`src/rtl/switch_allocator_pkg.sv`:
```
// rtl/switch_allocator_pkg.sv - shared constants, FSM encoding and XY routing helper
package switch_allocator_pkg;

    localparam int NPORT      = 5;
    localparam int TAM_FLIT   = 16;
    localparam int METADEFLIT = 8;
    localparam int PORT_BITS  = 3;

    localparam logic [PORT_BITS-1:0] EAST  = 3'd0;
    localparam logic [PORT_BITS-1:0] WEST  = 3'd1;
    localparam logic [PORT_BITS-1:0] NORTH = 3'd2;
    localparam logic [PORT_BITS-1:0] SOUTH = 3'd3;
    localparam logic [PORT_BITS-1:0] LOCAL = 3'd4;

    typedef enum logic [1:0] {
        S_IDLE  = 2'd0,
        S_ARB   = 2'd1,
        S_ROUTE = 2'd2,
        S_GRANT = 2'd3
    } state_t;

    // X is resolved before Y; all compares are unsigned.
    function automatic logic [PORT_BITS-1:0] xy_route(
        input logic [TAM_FLIT-1:0] dest,
        input logic [TAM_FLIT-1:0] addr
    );
        logic [METADEFLIT-1:0] dest_x, dest_y, local_x, local_y;
        dest_x  = dest[TAM_FLIT-1 -: METADEFLIT];
        dest_y  = dest[METADEFLIT-1:0];
        local_x = addr[TAM_FLIT-1 -: METADEFLIT];
        local_y = addr[METADEFLIT-1:0];
        if (dest_x > local_x)      return EAST;
        else if (dest_x < local_x) return WEST;
        else if (dest_y < local_y) return SOUTH;
        else if (dest_y > local_y) return NORTH;
        else                       return LOCAL;
    endfunction

endpackage

```
`src/rtl/switch_allocator_rr_picker.sv`:
```
// rtl/switch_allocator_rr_picker.sv - combinational round-robin request picker
module switch_allocator_rr_picker
    import switch_allocator_pkg::*;
(
    input  logic [NPORT-1:0]     req,
    input  logic [PORT_BITS-1:0] ptr,
    output logic [PORT_BITS-1:0] sel,
    output logic                 valid
);

    // Search starts one past ptr so the last winner has lowest priority.
    always_comb begin : pick
        logic [PORT_BITS-1:0] idx;
        sel   = '0;
        valid = 1'b0;
        idx   = '0;
        for (int k = 1; k <= NPORT; k++) begin
            idx = PORT_BITS'((int'(ptr) + k) % NPORT);
            if (!valid && req[idx]) begin
                sel   = idx;
                valid = 1'b1;
            end
        end
    end

endmodule

```
`src/rtl/switch_allocator.sv`:
```
// rtl/switch_allocator.sv - XY-mesh router switch allocator with round-robin arbitration
module switch_allocator
    import switch_allocator_pkg::*;
#(
    parameter logic [TAM_FLIT-1:0] ADDRESS = 16'h0000
) (
    input  logic                         clock,
    input  logic                         reset,
    input  logic [NPORT-1:0]             h,
    input  logic [NPORT*TAM_FLIT-1:0]    data_in,
    input  logic [NPORT-1:0]             sender,
    output logic [NPORT-1:0]             ack_h,
    output logic [NPORT-1:0]             free,
    output logic [NPORT*PORT_BITS-1:0]   mux_in,
    output logic [NPORT*PORT_BITS-1:0]   mux_out
);

    state_t               state, state_nxt;
    logic [PORT_BITS-1:0] rr_ptr, sel, tgt, pick, route;
    logic                 pick_valid;
    logic [NPORT-1:0]     just_granted, release_v;
    logic [TAM_FLIT-1:0]  dest;

    switch_allocator_rr_picker u_picker (
        .req   (h),
        .ptr   (rr_ptr),
        .sel   (pick),
        .valid (pick_valid)
    );

    assign dest  = data_in[sel*TAM_FLIT +: TAM_FLIT];
    assign route = xy_route(dest, ADDRESS);

    always_comb begin
        state_nxt = state;
        case (state)
            S_IDLE:  if (|h) state_nxt = S_ARB;
            S_ARB:   state_nxt = pick_valid ? S_ROUTE : S_IDLE;
            S_ROUTE: state_nxt = free[route] ? S_GRANT : S_IDLE;
            S_GRANT: state_nxt = S_IDLE;
            default: state_nxt = S_IDLE;
        endcase
    end

    // just_granted masks the release for one cycle so the input can raise sender.
    always_comb begin
        release_v = '0;
        for (int o = 0; o < NPORT; o++) begin
            release_v[o] = !free[o] && !sender[mux_in[o*PORT_BITS +: PORT_BITS]]
                           && !just_granted[o];
        end
    end

    always_ff @(posedge clock) begin
        if (reset) begin
            state        <= S_IDLE;
            rr_ptr       <= LOCAL;
            sel          <= '0;
            tgt          <= '0;
            ack_h        <= '0;
            free         <= '1;
            mux_in       <= '0;
            mux_out      <= '0;
            just_granted <= '0;
        end else begin
            state        <= state_nxt;
            ack_h        <= '0;
            just_granted <= '0;
            for (int o = 0; o < NPORT; o++) begin
                if (release_v[o]) free[o] <= 1'b1;
            end
            case (state)
                S_ARB: begin
                    if (pick_valid) sel <= pick;
                end
                S_ROUTE: begin
                    tgt <= route;
                    // A blocked requester gives up its turn to avoid starving others.
                    if (!free[route]) rr_ptr <= sel;
                end
                S_GRANT: begin
                    ack_h[sel]                             <= 1'b1;
                    free[tgt]                              <= 1'b0;
                    mux_in[tgt*PORT_BITS +: PORT_BITS]     <= sel;
                    mux_out[sel*PORT_BITS +: PORT_BITS]    <= tgt;
                    rr_ptr                                 <= sel;
                    just_granted[tgt]                      <= 1'b1;
                end
                default: ;
            endcase
        end
    end

endmodule

```
`config.mk`:
```
export PLATFORM = asap7
export DESIGN_NAME = switch_allocator
export DESIGN_NICKNAME = d
export VERILOG_FILES = /design/src/rtl/switch_allocator_pkg.sv /design/src/rtl/switch_allocator_rr_picker.sv /design/src/rtl/switch_allocator.sv
export SDC_FILE = /design/constraint.sdc
export NUM_CORES = 1
export LEC_CHECK = 0
export BUFFER_PORTS_ARGS = -buffer_cell BUFx3_ASAP7_75t_R
export CAP_MARGIN = 10
export CORE_MARGIN = 0.75
export CORE_UTILIZATION = 55
export CORNER = BC
export DETAILED_ROUTE_END_ITERATION = 8
export GPL_ROUTABILITY_DRIVEN = 0
export PLACE_DENSITY_LB_ADDON = 0.12
export SYNTH_ARGS = -nofsm -noshare
export SYNTH_HDL_FRONTEND = slang
export SYNTH_SLANG_ARGS = --single-unit
```
`constraint.sdc`:
```
# times in ps, capacitances in fF
create_clock -name clock -period 745 [get_ports clock]
set_clock_uncertainty 10 [all_clocks]
set_input_delay 0 -clock clock [delete_from_list [all_inputs] [get_ports clock]]
set_output_delay 0 -clock clock [all_outputs]
set_load 1 [all_outputs]
```
==> results of run 1 <==
worst max-delay path, delay by kind of cell, from the launching register on:
family                    cells  cell delay, ps
AOI/OAI and AO/OA             4             111
DFF                           1              98
xor gates and xnor gates      1              52
and+or+nand+nor               2              37
layout make-up:
type                            count  share of cell area [%]
Timing Repair Buffer              131                    20.5
Tie cell                           11                   0.871
Clock buffer                        5                   0.660
Clock inverter                      3                   0.449
Inverter                           45                    3.64
Sequential cell                    42                    22.2
Multi-Input combinational cell    252                    48.4
Tap cell                           64                    3.38
cells by family (layout without fill, tap and decap cells):
family / after synthesis / after routing / share of synthesized area [%]
buffers and inverters: 78 / 184 / 10.7
AOI/OAI and AO/OA: 98 / 98 / 27.8
DFF: 42 / 42 / 28.0
xor gates and xnor gates: 3 / 3 / 1.14
other: 1 / 11 / 0.100
adders and majority gates: 2 / 2 / 0.601
and+or+nand+nor: 149 / 149 / 31.7
cell usage after synthesis (2+ instances only):
library cell and count:
AND4x1 7, BUFx6f 3, BUFx3 2, BUFx2 28, NAND2x1 43, OA22x2 2, AO221x1 4, MAJx2 2
OR4x1 19, AOI21x1 9, OA31x2 4, AND2x2 20, OR2x2 11, DFFHQNx1 42, NOR2x1 7, OA211x2 37
AO32x1 2, OA21x2 12, INVx1 43, AO21x1 14, OA33x2 3, OR5x1 7, AO31x2 3, AND3x1 22
AND5x1 2, AO22x1 2, OR3x1 9, OAI22x1 3
worst paths after layout:
kind | cells after the start | from | to | slack, ps
min | 6 | sender[0] | free[3] | 3
max reg2reg | 7 | rr_ptr[2] | sel[0] | 433
min reg2reg | 1 | free[3] | free[3] | 26
max | 7 | rr_ptr[2] | sel[0] | 433
routing by layer:
metal	track usage, %	wire [um]
M3	21.6	469
M2	28.1	403
M4	3.70	145
M6	0	0
M5	2.81	32
M7	0	0
metrics by stage:
stage	total power, mW	area, um2	setup WS [ps]	utilization [%]	hold slack [ps]
floorplan	0.231	44.1	497	-	-0.204
global placement	0.248	53.8	439	70.3	6.24
detailed placement	0.250	53.8	436	70.3	6.75
CTS	0.291	55.2	438	72.2	2.23
global route	0.300	55.2	426	72.2	2.61
finish	0.292	55.2	433	72.2	3.09
state kept, by name (all words and copies together), names as in the netlist:
signal and count:
ack_h 5, free 5, just_granted 3, mux_in 9
mux_out 10, rr_ptr 3, sel 3, state 2
tgt 2
power breakdown:
group	switching, mW	internal, mW	total (mW)
Sequential	0.0150	0.0931	0.108
Combinational	0.0680	0.0730	0.141
Clock	0.0305	0.0119	0.0425
what timing repair did:
action,4_1_cts,5_1_grt
hold buffers,11,0
endpoints found under the hold margin,12,0
setup buffers,0,0
==> summary.txt, run 1 <==
Detailed routing
  – TritonRoute pass-1 iters: 4
  – DR iter-0 viols: 70
  – Routed wire length: around 1100 um
  – Routed length per placed instance: between 1.5 and 2 um
  – Post-route ant nets: 0
  – Via count: between 3000 and 4000
  – Via density: 7.11
  – # DRC: 0

Placement
  – I/O Buffers: 120
  – DP HPWL: 829 um
  – Placed instance count: about 530

Floorplan
  – Cell row count: 32
  – Die width: around 10 um
  – Initial core utilization: between 50% and 60%
  – Core area: about 77 um2
  – Die H: about 10 um
  – Die area: ~110 um2
  – IO Pins: around 130

Clock tree
  – Root buffer cell: BUFx2
  – H-tree Lvls: 2
  – Clk slew on worst S/H paths: roughly 30 ps
  – CTS Buf Count: 5
  – Clk sinks: 42
  – Post_cts resized: 0
  – Maximum clock path buffer count: 2
  – Worst skew pair latency: between 40 and 50 ps
  – CTS tree: done

Power and ir drop
  – Cell area power density: ~5300 nW/um2
  – Static Leak: approximately 38 nW
  – Worst vdd ir: approximately 1300 uV

Synth
  – Dominant cell type by area after synthesis: DFFHQNx1
  – Asr flop ratio synth: 0%
  – Top cell type's share of synthesized area: ~28%
  – Sequential fraction of the synthesis area: 28.0%
  – Synth unique cells: 39
  – Most used flip-flop cell after synthesis: DFFHQNx1
  – Synthesized cell area: 43.7 um2
  – Mapped Cells: 373
  – Ys Warns: 1
  – Yosys reg bits: between 40 and 50
  – Syn Area/Cell: approximately 0.12 um2
  – Area contributors post-synth: DFFHQNx1 (28%), OA211x2 (9.9%), NAND2x1 (8.6%)

Worst setup path
  – Critical Path Sink Type: flop
  – Crit path cell chain: XNOR2x1 > NAND2x1 > AO221x1 > OA211x2 > OA211x2 > OR4x1 > OA31x2
  – CP max stage cell: DFFHQNx1
  – WP data required: 776 ps
  – Crit-path max cell delay: 98 ps
  – Arr. time, crit path: approximately 340 ps
  – CP startpoint kind: flop
  – CP Class: reg -> reg
  – CP max FO: 25
  – Top cell by count, worst path: OA211x2

Global route
  – GR Util All Layers: about 12%
  – First-pass GRT wire length: ~1700 um
  – Overflow after GRT: 0
  – Vias in the first global route: 3552
  – Largest net degree at the start of global routing: 37

Layout
  – Multi-input gate area: 26.7 um2
  – ANT cells: 0
  – Total Nets Final: 580
  – Area delta synth->final: 26.5%
  – Register area: between 10 and 15 um2
  – Commonest cells after routing, fill and taps aside: BUFx3 (120), INVx1 (43), NAND2x1 (43)
  – Non-filler cells, final: between 500 and 600
  – Layout cell share with drive strength beyond 1: 48.9%
  – FILL cells: 449
  – Commonest non-fill, non-tap cell in the layout: BUFx3

STA
  – Slew Limit Fails: 0
  – Period utilization: between 40% and 50%
  – Final Hold Fails: 0
  – Worst slew pin tran: 161 ps
  – Worst slew margin: 49.7%
  – Fin Setup TNS: 0 ps
  – FMAX: ~3.2 GHz
  – RSZ-0062 raised after global routing: no
  – Final setup fails: 0
  – Fin crit period: between 300 and 400 ps

Flow run
  – Max_cap viols: 0

Run status
  – Status: finished, final reports clean

Min path
  – HP Class: in -> reg
Note: power is estimated with default switching activity, not from simulation.
==> inputs of run 2 (changes only) <==
--- a/config.mk
+++ b/config.mk
@@ -5,10 +5,11 @@
 export SDC_FILE = /design/constraint.sdc
 export NUM_CORES = 1
 export LEC_CHECK = 0
+export ABC_AREA = 1
 export BUFFER_PORTS_ARGS = -buffer_cell BUFx3_ASAP7_75t_R
 export CAP_MARGIN = 10
 export CORE_MARGIN = 0.75
-export CORE_UTILIZATION = 55
+export CORE_UTILIZATION = 52
 export CORNER = BC
 export DETAILED_ROUTE_END_ITERATION = 8
 export GPL_ROUTABILITY_DRIVEN = 0
==> constraint.sdc (replaced) <==
# times in ps, capacitances in fF
create_clock -name clock -period 300 [get_ports clock]
set_clock_uncertainty 10 [all_clocks]
set_input_delay 0 -clock clock [delete_from_list [all_inputs] [get_ports clock]]
set_output_delay 0 -clock clock [all_outputs]
set_load 1 [all_outputs]
==> summary.txt, run 2 <==
Run status
  – Status: finished, final reports clean

Flow run
  – Max_cap viols: 0 (unchanged)

Layout
  – Max reg flops: 10 (unchanged)
  – Non-filler cells, final: 631 (+14%)
  – Commonest non-fill, non-tap cell in the layout: BUFx3
  – Top reg by flops: mux_out
  – Commonest cells after routing, fill and taps aside: BUFx3 (120), NOR2x1 (64), INVx1 (62)
  – Total Nets Final: 652 (+12%)
  – Layout cell share with drive strength beyond 1: 41.9% (-7.0 points)
  – ANT cells: 0 (unchanged)
  – Area delta synth->final: 26.8%
  – Regs by FF count: mux_out x10, mux_in x9

STA
  – Worst slew margin: 57.9% (+8.2 points)
  – RSZ-0062 raised after global routing: no
  – Final setup fails: 0 (unchanged)
  – Fin crit period: 270 ps (-42.7 ps)
  – Slew Limit Fails: 0 (unchanged)
  – Fin Setup TNS: 0 ps (unchanged)
  – Period utilization: 89.9% (+48 points)
  – Final Hold Fails: 0 (unchanged)
  – FMAX: 3.71 GHz (+16%)
  – Worst slew pin tran: 135 ps (-26.3 ps)

Synth
  – Area contributors post-synth: DFFHQNx1 (25%), NOR2x1 (12%), NAND2x1 (9.3%)
  – Most frequent cell after synthesis: NOR2x1
  – Post-synth top cells: NOR2x1 (64), INVx1 (62), NAND2x1 (51)
  – Ys Warns: 1 (unchanged)
  – Mapped Cells: 433 (+16%)
  – Syn Area/Cell: 0.111 um2 (-5.0%)
  – Yosys reg bits: 42 (unchanged)
  – Top cell type's share of synthesized area: 25.4% (-2.6 points)
  – Synthesized cell area: 48.2 um2 (+10%)
  – Asr flop ratio synth: 0% (unchanged)
  – Most used flip-flop cell after synthesis: DFFHQNx1
  – Sequential fraction of the synthesis area: 25.4% (-2.6 points)
  – Synth unique cells: 32 (-18%)
  – Dominant cell type by area after synthesis: DFFHQNx1

Detailed routing
  – Post-route ant nets: 0 (unchanged)
  – DR iter-0 viols: 83 (+19%)
  – # DRC: 0 (unchanged)
  – Via count: 3853 (-2.0%)
  – TritonRoute pass-1 iters: 3 (-1)
  – Routed length per placed instance: 1.58 um (-17%)
  – Via density: 6.11 (-14%)
  – Routed wire length: 995 um (-5.3%)

Worst setup path
  – Crit path cell chain: NAND2x1 > NOR2x1 > NAND2x1 > NAND2x1 > NOR2x1 > NAND2x1 > INVx1 > NAND2x1 > NOR2x1 > OAI21x1 > NAND2x2 > NAND2x1 > AOI21x1 > BUFx2
  – Reg2reg path depth: 14 (+7)
  – Critical Path Sink Type: flop
  – Arr. time, crit path: 293 ps (-50 ps)
  – CP max stage cell: DFFHQNx1
  – WP depth: 14 (+7)
  – Top cell by count, worst path: NAND2x1
  – R2R setup slack: 30 ps (-402 ps)
  – CP max FO: 7 (-72%)
  – CP bufs+invs: 2 (+2)
  – Worst path top cell family by delay: simple AND/OR/NAND/NOR gates
  – RR Endpoint: rr_ptr[0]
  – CP startpoint kind: flop
  – Crit-path max cell delay: 63 ps (-35 ps)
  – WP data required: 324 ps (-453 ps)
  – CP Class: reg -> reg
  – RR Startpoint: sel[2]

Clock tree
  – H-tree Lvls: 2 (unchanged)
  – Clk sinks: 42 (unchanged)
  – Clk slew on worst S/H paths: 29 ps (about the same)
  – Maximum clock path buffer count: 2 (unchanged)
  – Worst skew pair latency: 40 ps (about the same)
  – Post-CTS setup repair buffer count: 0 (unchanged)
  – Post_cts resized: 0 (unchanged)
  – Hold buffers post-CTS: 9 (-2)
  – CTS tree: done
  – CTS Buf Count: 5 (unchanged)
  – Root buffer cell: BUFx2

Global route
  – Grt M2 use: 20.8% (-7.2 points)
  – Vias in the first global route: 3869 (+8.9%)
  – Global routing's busiest layer: M3
  – First-pass GRT wire length: 1660 um (+0.30%)
  – M4 Resource Use GR: 2.58% (-1.1 points)
  – Routing usage on M3: 21.3% (-0.27 points)
  – Largest net degree at the start of global routing: 31 (-16%)
  – GR Util All Layers: 10.1% (-1.4 points)
  – Overflow after GRT: 0 (unchanged)

Placement
  – DP HPWL: 855 um (+3.1%)
  – Placed instance count: 614 (+15%)
  – I/O Buffers: 120 (unchanged)

Floorplan
  – Die H: 11.1 um (+6.9%)
  – IO Pins: 132 (unchanged)
  – Die area: 124 um2 (+14%)
  – Cell row count: 35 (+9.4%)
  – Core area: 90.8 um2 (+19%)
  – Die width: 11.1 um (+6.9%)
  – Initial core utilization: 53.0% (-4.0 points)

Power and ir drop
  – Worst vdd ir: 4300 uV (+220%)
  – Cell area power density: 12700 nW/um2 (+140%)
  – Static Leak: 41.4 nW (+8.9%)

Min path
  – Hold Path Cell Cnt: 6 (unchanged)
  – HP Class: in -> reg
  – Hold endpoint: sel[2]
  – Hold Crit Start: h[4]
[run 2: changes by cell type after synthesis, moves of 8 or more]
cell     previous run  this run
OA21x2             12        40
NAND2x1            43        51
NOR2x1              7        64
AND2x2             20        11
BUFx2              28        15
NOR2x2              0         8
OR4x1              19         1
INVx1              43        62
OAI21x1             1        23
NAND3x1             1        10
OA211x2            37        12
[run 2: worst max path at each step]
| stage | from | end |
|---|---|---|
| 6_report | sel[2] | rr_ptr[0] |
| 5_1_grt | sel[2] | rr_ptr[0] |
| 4_1_cts | sel[2] | rr_ptr[0] |
| 3_5_place_dp | rr_ptr[1] | sel[2] |
| 3_3_place_gp | sel[0] | rr_ptr[1] |
| 2_1_floorplan | sel[0] | rr_ptr[0] |
[run 2: metrics by stage]
stage	worst slack, ps	utilization, %	hold slack (ps)	area [um2]	power (mW)
CTS	30.5	67.3	3.32	61.1	0.774
floorplan	63.6	-	-5.17	48.6	0.570
detailed placement	38.2	65.5	10.2	59.5	0.637
global route	19.3	67.3	4.52	61.1	0.800
global placement	37.4	65.5	9.76	59.5	0.634
finish	30.4	67.3	3.35	61.1	0.774
[run 2: routing by layer]
| layer | routed length, um | part of all wire, % | vias up |
|---|---|---|---|
| M5 | 80 | 8.0 | 0 |
| M1 | - | - | 1611 |
| M4 | 79 | 7.9 | 79 |
| M3 | 474 | 48 | 229 |
| M6 | 0 | 0 | 0 |
| M2 | 362 | 36 | 1934 |
| M7 | 0 | 0 | - |
[run 2: cell families after synthesis]
group,count (synthesis),share of synthesized area [%]
flip-flops,42,25.4
XOR/XNOR,4,1.36
AND/OR/NAND/NOR,191,39.8
AO/OA/AOI/OAI,102,22.7
buffers and inverters,93,10.6
other,1,0.0908
[run 2: report_power, final]
part	total (mW)	switching (mW)	leakage [nW]	internal, mW
registers	0.255	0.0218	6.67	0.234
clock network	0.141	0.0717	0.723	0.0697
logic	0.377	0.227	34.0	0.150
[run 2: worst reg2reg max path, stage delays in order (launching register included)]
cell	delay, ps
DFFHQNx1	63
NAND2x1	27
NOR2x1	18
NAND2x1	13
NAND2x1	8
NOR2x1	9
NAND2x1	10
INVx1	9
NAND2x1	10
NOR2x1	11
OAI21x1	21
NAND2x2	20
NAND2x1	9
AOI21x1	9
BUFx2	15
[run 2: layout make-up]
| class | count | area, um2 |
|---|---|---|
| Clock buffer | 7 | 0.831 |
| Inverter | 74 | 3.48 |
| Sequential cell | 42 | 12.2 |
| Tap cell | 70 | 2.04 |
| Multi-Input combinational cell | 297 | 30.8 |
| Clock inverter | 1 | 0.0729 |
| Timing Repair Buffer | 129 | 11.2 |
| Fill cell | 560 | 29.7 |
| Tie cell | 11 | 0.481 |
